===== src/rtl/rep_seq_checker_sat_counter.sv =====
`timescale 1ns/1ps
// ---------------------------------------------------------------------------
// sat_counter
//
// Saturating event counter. It counts one per cycle while inc is high and
// then holds at all-ones, so a long run never wraps back to a small value.
//
// Ports:
//   clk    in   clock
//   rst    in   asynchronous active-low reset (clears count)
//   inc    in   count-enable pulse
//   count  out  current count, WIDTH bits
// ---------------------------------------------------------------------------
module sat_counter #(
  parameter int WIDTH = 16
) (
  input  logic             clk,
  input  logic             rst,
  input  logic             inc,
  output logic [WIDTH-1:0] count
);

  always_ff @(posedge clk or negedge rst) begin
    if (!rst) begin
      count <= '0;
    end else if (inc && (count != '1)) begin
      count <= count + 1'b1;
    end
  end

endmodule


===== config.mk =====
export PLATFORM = asap7
export DESIGN_NAME = sat_counter
export DESIGN_NICKNAME = d
export VERILOG_FILES = /design/src/rtl/rep_seq_checker_sat_counter.sv
export SDC_FILE = /design/constraint.sdc
export NUM_CORES = 1
export LEC_CHECK = 0
export BUFFER_PORTS_ARGS = -buffer_cell BUFx2_ASAP7_75t_R
export CORE_MARGIN = 1
export CORE_UTILIZATION = 48
export CORNER = WC
export DETAILED_ROUTE_END_ITERATION = 16
export GPL_ROUTABILITY_DRIVEN = 0
export PLACE_DENSITY = 0.74
export SYNTH_ARGS = -nofsm -noshare
export SYNTH_HDL_FRONTEND = slang
export SYNTH_SLANG_ARGS = --single-unit

===== constraint.sdc =====
# times in ps, capacitances in fF
create_clock -name clk -period 417 [get_ports clk]
set_input_delay 41.7 -clock clk [delete_from_list [all_inputs] [get_ports clk]]
set_output_delay 41.7 -clock clk [all_outputs]
set_load 1 [all_outputs]

---- Word-level counts from Yosys, hierarchy flattened ----
Index checks and enable logic that the tools add are counted.
cells by class
  reductions and logical operators ........ 1
  equality and inequality tests ........... 1
  add/sub/neg operators ................... 1
operators by type and width
  cell                                                              number
  16-bit by 1-bit adder with 16-bit output (second input constant)  1
  16-bit inequality test (second input constant)                    1
  1-bit logical AND                                                 1
word-level totals
  input port bits ......................... 3
  register bits after elaboration ......... 16
  logic and storage cells ................. 4
  output and inout bits ................... 16

---- Logic depth before layout (Yosys ltp) ----
Gate-level depths: netlist of run 1.
  depth in word-level cells ............... 2
  depth in mapped cells ................... 5
  mapped depth without buffers ............ 4

---- Least setup slack after synthesis of run 1 ----
OpenSTA, ideal clock, no wires.
  path kind ............................... register to register
  start ................................... register count[3]
  end ..................................... register count[10]
  required time ........................... 379.4 ps
  arrival ................................. 368.8 ps
  path slack .............................. 10.6 ps
  cell stages (with the launch flop) ...... 6
  clock period less this slack ............ 406.4 ps
  path buffers ............................ 1
  setup time .............................. 37.6 ps
  path through ............................ DFFASRHQNx1 -> OR4x1 -> OR3x1 -> BUFx6f -> OR4x1 -> XNOR2x1
on the way
  cells in the longest elaborated chain, start to end .. 2
  elaborated cells on any way between the ends .. 3
  those cells by class .................... add/sub (1); eq/ne (1); reduce/logical (1)
RTL lines
  item                                                                                              RTL line  text
  start: declaration                                                                                20        output logic [WIDTH-1:0] count
  start signal: assignment                                                                          27        count <= count + 1'b1;
  parallel branches: the longest is 2 deep, another holds 16-bit by 1-bit adder with 16-bit output  --
Parallel ways; which one is timed is not known.
A chain may end at the register's enable or synchronous reset.

---- Final worst setup path of run 1 ----
  start ................................... register count[6]
  end ..................................... register count[10]
Same word-level chain as after synthesis.

==> results of run 1 <==
## kinds of logic after synthesis
logic type	synth area share
flip-flops	0.501
AO/OA/AOI/OAI	0.0867
AND/OR/NAND/NOR	0.211
XOR/XNOR	0.124
other	0.00361
buffers and inverters	0.0735
## layer usage
metal	wire length [µm]	GRT usage	part of all wire
M7	0	0	0
M6	0	0	0
M5	12	0.0388	0.059
M4	13	0.0135	0.063
M3	105	0.114	0.51
M2	74	0.107	0.36
## stage by stage
| stage | cell area, µm² | hold WS [ps] | setup slack (ps) | utilization | power [W] |
|---|---|---|---|---|---|
| 4_1_cts | 16.0 | 2.09 | 19.8 | 0.664 | 0.000144 |
| 6_report | 16.0 | 1.14 | 19.7 | 0.664 | 0.000143 |
| 3_5_place_dp | 15.6 | 61.5 | 26.8 | 0.644 | 0.000122 |
| 5_1_grt | 16.0 | 0.641 | 10.9 | 0.664 | 0.000149 |
| 2_1_floorplan | 12.8 | 13.5 | 10.6 | - | 0.0000962 |
| 3_3_place_gp | 15.6 | 60.4 | 32.2 | 0.644 | 0.000120 |
## cells in the mapped netlist
cell type    count
NOR3x1           3
OR3x1            9
OAI21x1          3
XNOR2x1          4
OR4x1            8
OA21x2           4
AO21x1           2
TIEHIx1          1
AND2x2           1
NAND2x1          1
AOI21x1          1
BUFx6f           1
DFFASRHQNx1     16
XNOR2x2          5
OR5x1            1
INVx1           17
NOR2x1           2
## worst max-delay path by stage
stage | to | from | slack, ps | cells past startpoint
3_3_place_gp | count[10] | count[6] | 32 | 4
5_1_grt | count[10] | count[6] | 11 | 4
2_1_floorplan | count[10] | count[3] | 11 | 5
6_report | count[10] | count[6] | 20 | 4
3_5_place_dp | count[10] | count[6] | 27 | 4
4_1_cts | count[10] | count[6] | 20 | 4
## what timing repair did
action,4_1_cts,5_1_grt
hold endpoints to repair,16,0
hold buffers,1,0
endpoints found under the setup margin,0,0
## power by group through the flow
stage	Clock [W]	Combinational, W	Sequential [W]
4_1_cts	0.0000233	0.0000648	0.0000561
6_report	0.0000229	0.0000644	0.0000560
2_1_floorplan	0	0.0000345	0.0000617
3_5_place_dp	0	0.0000644	0.0000571
5_1_grt	0.0000249	0.0000674	0.0000569
3_3_place_gp	0	0.0000633	0.0000567
## final cells by class
class	instances	area share
tie	16	0.0437
tap	36	0.0655
inverter	17	0.0464
multi-input combinational	44	0.318
clock buffer	4	0.0246
sequential	16	0.379
timing repair buffer	27	0.123
## worst register-to-register path: stages, from the launching register on
cell and delay (ps):
DFFASRHQNx1 106, OR4x1 75, OR3x1 85, OR4x1 80, XNOR2x1 23
==> run summary, run 1 <==
cell with the biggest individual delay on the critical path -> DFFASRHQNx1
area taken by multi-input logic gates -> 5.10 µm²
area share of the leading cell type in the synthesized netlist -> 0.501
via total after detailed routing -> 863
clock tree buffer depth -> 2
instance count of the mapped netlist -> 79
number of global-route vias before repair -> 852
total clock sinks -> 16
average footprint of a synthesized cell -> 0.153 µm²
flip-flop count of the largest register, all copies and words added -> 16
antenna diode instance count -> 0
combined area of all synthesized cells -> 12.1 µm²
power per standard cell area -> 8940 mW/mm²
highest attainable clock frequency -> 2520 MHz
net total in the final layout -> 128
largest area contributor in the synthesized netlist -> DFFASRHQNx1
Reg with most FFs -> count
leakage component of the power -> 129 nW
Bufs and invs on worst path -> 0
sequential cell fraction of total power -> 0.391
critical path's top delay family -> simple AND/OR/NAND/NOR gates
chain of cells forming the critical path -> OR4x1 > OR3x1 > OR4x1 > XNOR2x1
floorplan die area -> 49.3 µm²
DR vias/cell -> 5.39
number of placement rows -> 18
post-route minimum period -> 397 ps
endpoint type of the worst setup path -> flip-flop
Core Area -> 24.1 µm²
worst r2r path cells -> 4
CP most frequent cell -> OR4x1
Synth cell types -> 17
largest net degree at the start of global routing -> 17
TritonCTS clock tree -> done
post-DP HPWL -> 172 µm
Worst slew margin -> 0.677
cell types occupying the most area after synthesis -> DFFASRHQNx1 50%, OR4x1 6.7%, XNOR2x2 6.6%
internal power summed over all cells -> 0.0000951 W
critical register-to-register path startpoint -> count[6]
largest incremental delay on the critical path -> 106 ps
top library cells by usage in the layout, fill and taps aside -> 30 x BUFx2, 17 x INVx1, 16 x DFFASRHQNx1, 16 x TIEHIx1, 9 x OR3x1
starting density of the core -> 0.501
fillers -> 141
unrepaired setup endpoints after global routing -> false
growth of design area from synthesis to finish -> 32.4%
cells resized by post-CTS repair -> 0
final setup violation count -> 0
share of layout cells above drive strength 1 -> 0.331
reg-to-reg slack, setup -> 20 ps
clock-pin slew on the worst setup and hold paths -> 42 ps
overall fraction of global-route tracks in use -> 0.0554
Total Wirelength -> 205 µm
vertical die dimension -> 7.02 µm
I/O Pins -> 19
Inserted Clock Buffers -> 3
final hold viol count -> 0
measured slew at the worst slew-check pin -> 103 ps
final cycle utilization of the critical path -> 0.953
VDD IR max -> 4.19 mV
number of warnings issued by yosys -> 1
count of nets left with antenna violations after detail routing -> 0
global-route wire length before repair -> 340 µm
drt first pass iters -> 2
class of the worst hold path -> primary input to async pin
leading registers by flop count -> count x16
Post-CTS Setup Inserts -> 0
clock network fraction of design power -> 0.160
critical-path maximum fanout -> 8
DRC marker count from the first detailed-route iteration -> 10
cell at the root of the clock tree -> BUFx2
clock network latency to the later pin of the worst-skew pair -> 64 ps
total DRC errors in the routed layout -> 0
end of the worst register-to-register path -> count[10]
final global-route overflow total -> 0
Post-Route Skew -> 4.76 ps
run status -> complete, no violations
Worst Setup Path Type -> flip-flop to flip-flop
share of power burned in combinational logic -> 0.449
width of the die -> 7.02 µm
routed wirelength normalized by instance count -> 1.28 µm
# H-tree levels -> 1
proportion of synthesized chip area in sequential cells -> 0.501
data arrival time at the worst-slack endpoint -> 433 ps
critical path data required time -> 453 ps
total of flip-flops plus latches after synthesis -> 16
CP startpoint kind -> flip-flop
Final Max Slew Viols -> 0
total negative setup slack -> 0 ps
most common cell after layout, fill and taps aside -> BUFx2
Reg area -> 6.07 µm²
sw frac -> 0.336
placed instance count -> 155
Net Sw Power -> 0.0000481 W
MaxCap Viol Count -> 0
post-route non-filler standard cell count -> 160
number of buffers inserted by port buffering -> 18
(Power assumes the default switching activity.)
==> run 2, diff against run 1 <==
- CORE_UTILIZATION: 48 -> 54
- PLACE_DENSITY: 0.74 -> 0.78
- clock period: 417 -> 410 ps (I/O delays scaled with it)
==> run summary, run 2 (synthesized netlist as in run 1, its figures left out) <==
leakage component of the power -> 127 nW (was 129 nW)
VDD IR max -> 3.00 mV (was 4.19 mV)
number of buffers inserted by port buffering -> 18 (unchanged)
chain of cells forming the critical path -> OR4x1 > OR3x1 > OR4x1 > XNOR2x1 (unchanged)
clock network latency to the later pin of the worst-skew pair -> 63 ps (was 64 ps)
unrepaired setup endpoints after global routing -> false (unchanged)
cell at the root of the clock tree -> BUFx2 (unchanged)
CP startpoint kind -> flip-flop (unchanged)
DRC marker count from the first detailed-route iteration -> 22 (was 10)
placed instance count -> 154 (was 155)
Final Max Slew Viols -> 0 (unchanged)
final setup violation count -> 0 (unchanged)
via total after detailed routing -> 894 (was 863)
final critical-path setup slack -> 16.0 ps (was 19.7 ps)
Post-Layout Inst Area -> 15.9 µm² (was 16.0 µm²)
drt first pass iters -> 2 (unchanged)
largest net degree at the start of global routing -> 17 (unchanged)
count of nets left with antenna violations after detail routing -> 0 (unchanged)
number of global-route vias before repair -> 888 (was 852)
flip-flop count of the largest register, all copies and words added -> 16 (unchanged)
largest incremental delay on the critical path -> 107 ps (was 106 ps)
net total in the final layout -> 129 (was 128)
number of placement rows -> 17 (was 18)
M4 Resource Use GR -> 0.0282 (was 0.0135)
total DRC errors in the routed layout -> 0 (unchanged)
cell with the biggest individual delay on the critical path -> DFFASRHQNx1 (unchanged)
Core Area -> 21.6 µm² (was 24.1 µm²)
top library cells by usage in the layout, fill and taps aside -> 31 x BUFx2, 17 x INVx1, 16 x DFFASRHQNx1, 16 x TIEHIx1, 9 x OR3x1 (was 30 x BUFx2, 17 x INVx1, 16 x DFFASRHQNx1, 16 x TIEHIx1, 9 x OR3x1)
highest attainable clock frequency -> 2540 MHz (was 2520 MHz)
Total Wirelength -> 212 µm (was 205 µm)
busiest layer in global routing -> M3 (unchanged)
leading registers by flop count -> count x16 (unchanged)
Worst setup startpoint -> count[2] (was count[6])
class of the worst hold path -> primary input to async pin (unchanged)
Reg with most FFs -> count (unchanged)
reg-to-reg slack, setup -> 16 ps (was 20 ps)
vertical die dimension -> 6.73 µm (was 7.02 µm)
post-DP HPWL -> 166 µm (was 172 µm)
final hold viol count -> 0 (unchanged)
TritonCTS clock tree -> done (unchanged)
I/O Pins -> 19 (unchanged)
# H-tree levels -> 1 (unchanged)
global-route wire length before repair -> 371 µm (was 340 µm)
post-route minimum period -> 394 ps (was 397 ps)
clock-pin slew on the worst setup and hold paths -> 41 ps (was 42 ps)
endpoint type of the worst setup path -> flip-flop (unchanged)
most common cell after layout, fill and taps aside -> BUFx2 (unchanged)
DR vias/cell -> 5.66 (was 5.39)
growth of design area from synthesis to finish -> 31.1% (was 32.4%)
MaxCap Viol Count -> 0 (unchanged)
Worst slew margin -> 0.659 (was 0.677)
worst r2r path cells -> 4 (unchanged)
end of the worst register-to-register path -> count[10] (unchanged)
share of layout cells above drive strength 1 -> 0.331 (unchanged)
data arrival time at the worst-slack endpoint -> 427 ps (was 433 ps)
fillers -> 127 (was 141)
critical-path maximum fanout -> 8 (unchanged)
final cycle utilization of the critical path -> 0.961 (was 0.953)
Worst Setup Path Type -> flip-flop to flip-flop (unchanged)
run status -> complete, no violations (unchanged)
post-route non-filler standard cell count -> 158 (was 160)
clock tree buffer depth -> 2 (unchanged)
Hold Worst Slack -> 5.41 ps (was 1.14 ps)
total clock sinks -> 16 (unchanged)
routed wirelength normalized by instance count -> 1.34 µm (was 1.28 µm)
endpoint of the most critical setup path -> count[10] (unchanged)
width of the die -> 6.73 µm (was 7.02 µm)
GR Util M3 -> 0.134 (was 0.114)
final global-route overflow total -> 0 (unchanged)
Post-Route Skew -> 5.46 ps (was 4.76 ps)
cells resized by post-CTS repair -> 0 (unchanged)
measured slew at the worst slew-check pin -> 109 ps (was 103 ps)
M2 track demand over resource in global routing -> 0.134 (was 0.107)
critical register-to-register path startpoint -> count[2] (was count[6])
overall fraction of global-route tracks in use -> 0.0671 (was 0.0554)
power per standard cell area -> 8770 mW/mm² (was 8940 mW/mm²)
floorplan die area -> 45.3 µm² (was 49.3 µm²)
antenna diode instance count -> 0 (unchanged)
pre-CTS worst setup slack -> 23.0 ps (was 26.8 ps)
post-place instance area -> 15.6 µm² (about the same)
critical path data required time -> 443 ps (was 453 ps)
Inserted Clock Buffers -> 3 (unchanged)
starting density of the core -> 0.561 (was 0.501)
CP most frequent cell -> OR4x1 (unchanged)
total negative setup slack -> 0 ps (unchanged)
-- run 2: stage by stage --
| step | utilization | power, W |
|---|---|---|
| final | 0.736 | 0.000139 |
| after global routing | 0.736 | 0.000145 |
| after CTS | 0.736 | 0.000140 |
| after detailed placement | 0.722 | 0.000124 |
| after global placement | 0.722 | 0.000123 |
| after floorplan | - | 0.0000978 |
-- run 2: report_power, final --
part / switching (W) / total [W] / internal, W
combinational: 0.0000302 / 0.0000655 / 0.0000352
clock: 0.0000102 / 0.0000161 / 0.00000590
sequential: 0.00000764 / 0.0000575 / 0.0000498
total: 0.0000481 / 0.000139 / 0.0000909
-- run 2: critical path, delay by kind of cell (launching register included) --
family           cells  cell delay [ps]
XOR/XNOR             1               22
flip-flops           1              107
AND/OR/NAND/NOR      3              234
-- run 2: cell type report --
| cell class | count | area, µm² | area share |
|---|---|---|---|
| Tie cell | 16 | 0.700 | 0.0441 |
| Tap cell | 34 | 0.991 | 0.0625 |
| Multi-Input combinational cell | 44 | 5.10 | 0.322 |
| Clock buffer | 3 | 0.219 | 0.0138 |
| Sequential cell | 16 | 6.07 | 0.382 |
| Inverter | 17 | 0.744 | 0.0469 |
| Timing Repair Buffer | 28 | 2.04 | 0.129 |
-- run 2: repair_timing --
| item | 4_1_cts | 5_1_grt |
|---|---|---|
| setup buffers | 0 | 0 |
| hold endpoints to repair | 16 | 0 |
| hold buffers | 1 | 0 |
-- run 2: metal layers --
metal	vias up	routed length, µm
M7	-	0
M6	0	0
M5	0	10
M4	13	22
M3	58	110
M2	495	68
M1	328	-
-- run 2: how the worst min path moves through the flow --
stage,startpoint,end,slack [ps],cells past startpoint
2_1_floorplan,rst,count[0],13,0
3_3_place_gp,rst,count[4],61,1
3_5_place_dp,rst,count[4],61,1
4_1_cts,rst,count[4],4,2
5_1_grt,rst,count[4],6,2
6_report,rst,count[4],5,2
==> run 3, diff against run 2 <==
- CORE_UTILIZATION: 54 -> 56
- CTS_BUF_LIST: unset -> BUFx4_ASAP7_75t_R
- PLACE_DENSITY: 0.78 -> 0.81
==> run summary, run 3 (synthesized netlist as in run 1, its figures left out) <==
final global-route overflow total -> 0 (unchanged)
data arrival time at the worst-slack endpoint -> 434 ps (was 427 ps)
antenna diode instance count -> 0 (unchanged)
routed wirelength normalized by instance count -> 1.37 µm (was 1.34 µm)
number of buffers inserted by port buffering -> 18 (unchanged)
VDD IR max -> 3.23 mV (was 3.00 mV)
wire length on M2 -> 69 µm (was 68 µm)
Hold Worst Slack -> 4.92 ps (was 5.41 ps)
critical-path maximum fanout -> 8 (unchanged)
starting density of the core -> 0.610 (was 0.561)
post-route minimum period -> 391 ps (was 394 ps)
Worst slew margin -> 0.682 (was 0.659)
drt first pass iters -> 2 (unchanged)
global-route wire length before repair -> 361 µm (was 371 µm)
Core Area -> 19.8 µm² (was 21.6 µm²)
final cycle utilization of the critical path -> 0.954 (was 0.961)
number of global-route vias before repair -> 850 (was 888)
Total Wirelength -> 218 µm (was 212 µm)
placed instance count -> 152 (was 154)
final setup violation count -> 0 (unchanged)
share of layout cells above drive strength 1 -> 0.346 (was 0.331)
TritonCTS clock tree -> done (unchanged)
net total in the final layout -> 131 (was 129)
highest attainable clock frequency -> 2560 MHz (was 2540 MHz)
class of the worst hold path -> primary input to flip-flop (was primary input to async pin)
CP startpoint kind -> flip-flop (unchanged)
overall fraction of global-route tracks in use -> 0.0669 (was 0.0671)
clock network latency to the later pin of the worst-skew pair -> 72 ps (was 63 ps)
count of nets left with antenna violations after detail routing -> 0 (unchanged)
growth of design area from synthesis to finish -> 33.0% (was 31.1%)
endpoint type of the worst setup path -> flip-flop (unchanged)
Final Max Slew Viols -> 0 (unchanged)
final hold viol count -> 0 (unchanged)
MaxCap Viol Count -> 0 (unchanged)
clock tree buffer depth -> 2 (unchanged)
via total after detailed routing -> 903 (was 894)
DRC marker count from the first detailed-route iteration -> 10 (was 22)
M3 layer wire length in the routed design -> 114 µm (was 110 µm)
floorplan die area -> 44.2 µm² (was 45.3 µm²)
critical path data required time -> 453 ps (was 443 ps)
width of the die -> 6.65 µm (was 6.73 µm)
leading registers by flop count -> count x16 (unchanged)
unrepaired setup endpoints after global routing -> false (unchanged)
# H-tree levels -> 1 (unchanged)
Reg with most FFs -> count (unchanged)
Worst Setup Path Type -> flip-flop to flip-flop (unchanged)
wire length on M4 -> 24 µm (was 22 µm)
Post-Route Skew -> 3.78 ps (was 5.46 ps)
cells resized by post-CTS repair -> 0 (unchanged)
vertical die dimension -> 6.65 µm (was 6.73 µm)
power per standard cell area -> 9100 mW/mm² (was 8770 mW/mm²)
I/O Pins -> 19 (unchanged)
leakage component of the power -> 132 nW (was 127 nW)
post-DP HPWL -> 163 µm (was 166 µm)
fillers -> 90 (was 127)
Inserted Clock Buffers -> 3 (unchanged)
DR vias/cell -> 5.68 (was 5.66)
most common cell after layout, fill and taps aside -> BUFx2 (unchanged)
run status -> complete, no violations (unchanged)
measured slew at the worst slew-check pin -> 102 ps (was 109 ps)
clock-pin slew on the worst setup and hold paths -> 30 ps (was 41 ps)
post-route non-filler standard cell count -> 159 (was 158)
top library cells by usage in the layout, fill and taps aside -> 30 x BUFx2, 17 x INVx1, 16 x DFFASRHQNx1, 16 x TIEHIx1, 9 x OR3x1 (was 31 x BUFx2, 17 x INVx1, 16 x DFFASRHQNx1, 16 x TIEHIx1, 9 x OR3x1)
number of placement rows -> 16 (was 17)
fin util -> 0.812 (was 0.736)
total negative setup slack -> 0 ps (unchanged)
largest net degree at the start of global routing -> 14 (was 17)
cell at the root of the clock tree -> BUFx4 (was BUFx2)
total clock sinks -> 16 (unchanged)
total DRC errors in the routed layout -> 0 (unchanged)
flip-flop count of the largest register, all copies and words added -> 16 (unchanged)
## run 3: cell types whose count changed in the layout (fill, tap and decap cells not counted)
cell and change:
BUFx4 +3, BUFx2 -1, INVx2 +1
## run 3: area by class of cell
class,count,area [µm²],area share
sequential,16,6.07,0.377
multi-input combinational,44,5.10,0.317
timing repair buffer,30,2.19,0.136
tap,32,0.933,0.0580
inverter,17,0.744,0.0462
tie,16,0.700,0.0435
clock buffer,3,0.306,0.0190
clock inverter,1,0.0583,0.00362
## run 3: metal layers
layer,share of wire,global-route usage,vias up
M1,-,-,331
M2,0.32,0.130,491
M3,0.52,0.140,64
M4,0.11,0.0282,17
M5,0.041,0.0298,0
M6,0,0,0
M7,0,0,-
## run 3: stage by stage
step	cell area (µm²)	power [W]	setup slack [ps]
after detailed placement	15.5	0.000124	25.7
after floorplan	12.8	0.0000978	3.59
after global routing	16.1	0.000151	10.2
after global placement	15.5	0.000123	30.7
final	16.1	0.000146	18.9
after CTS	16.1	0.000146	22.9
## run 3: worst max-delay path: stages (launching register included)
cell,delay [ps]
DFFASRHQNx1,105
OR4x1,73
OR3x1,83
OR4x1,79
XNOR2x1,21
## run 3: path summary, 6_finish.rpt
path,startpoint,to,slack [ps],depth (start not counted)
setup reg to reg,count[2],count[10],19,4
min in group asynchronous,rst,count[15],6,3
max in group asynchronous,rst,count[14],324,4
hold reg to reg,count[15],count[15],86,1
setup / recovery,count[2],count[10],19,4
hold / removal,inc,count[0],5,2
## run 3: what timing repair did
item                                    CTS  global route
endpoints found under the setup margin    0             0
setup buffers                             0             0
endpoints found under the hold margin    16             0
hold buffers                              3             0
## run 3: report_power, final
part           switching [W]  internal, W  leakage (nW)
sequential        0.00000771    0.0000499          40.3
clock              0.0000117    0.0000108          5.66
combinational      0.0000308    0.0000354          86.3
total              0.0000502    0.0000962           132
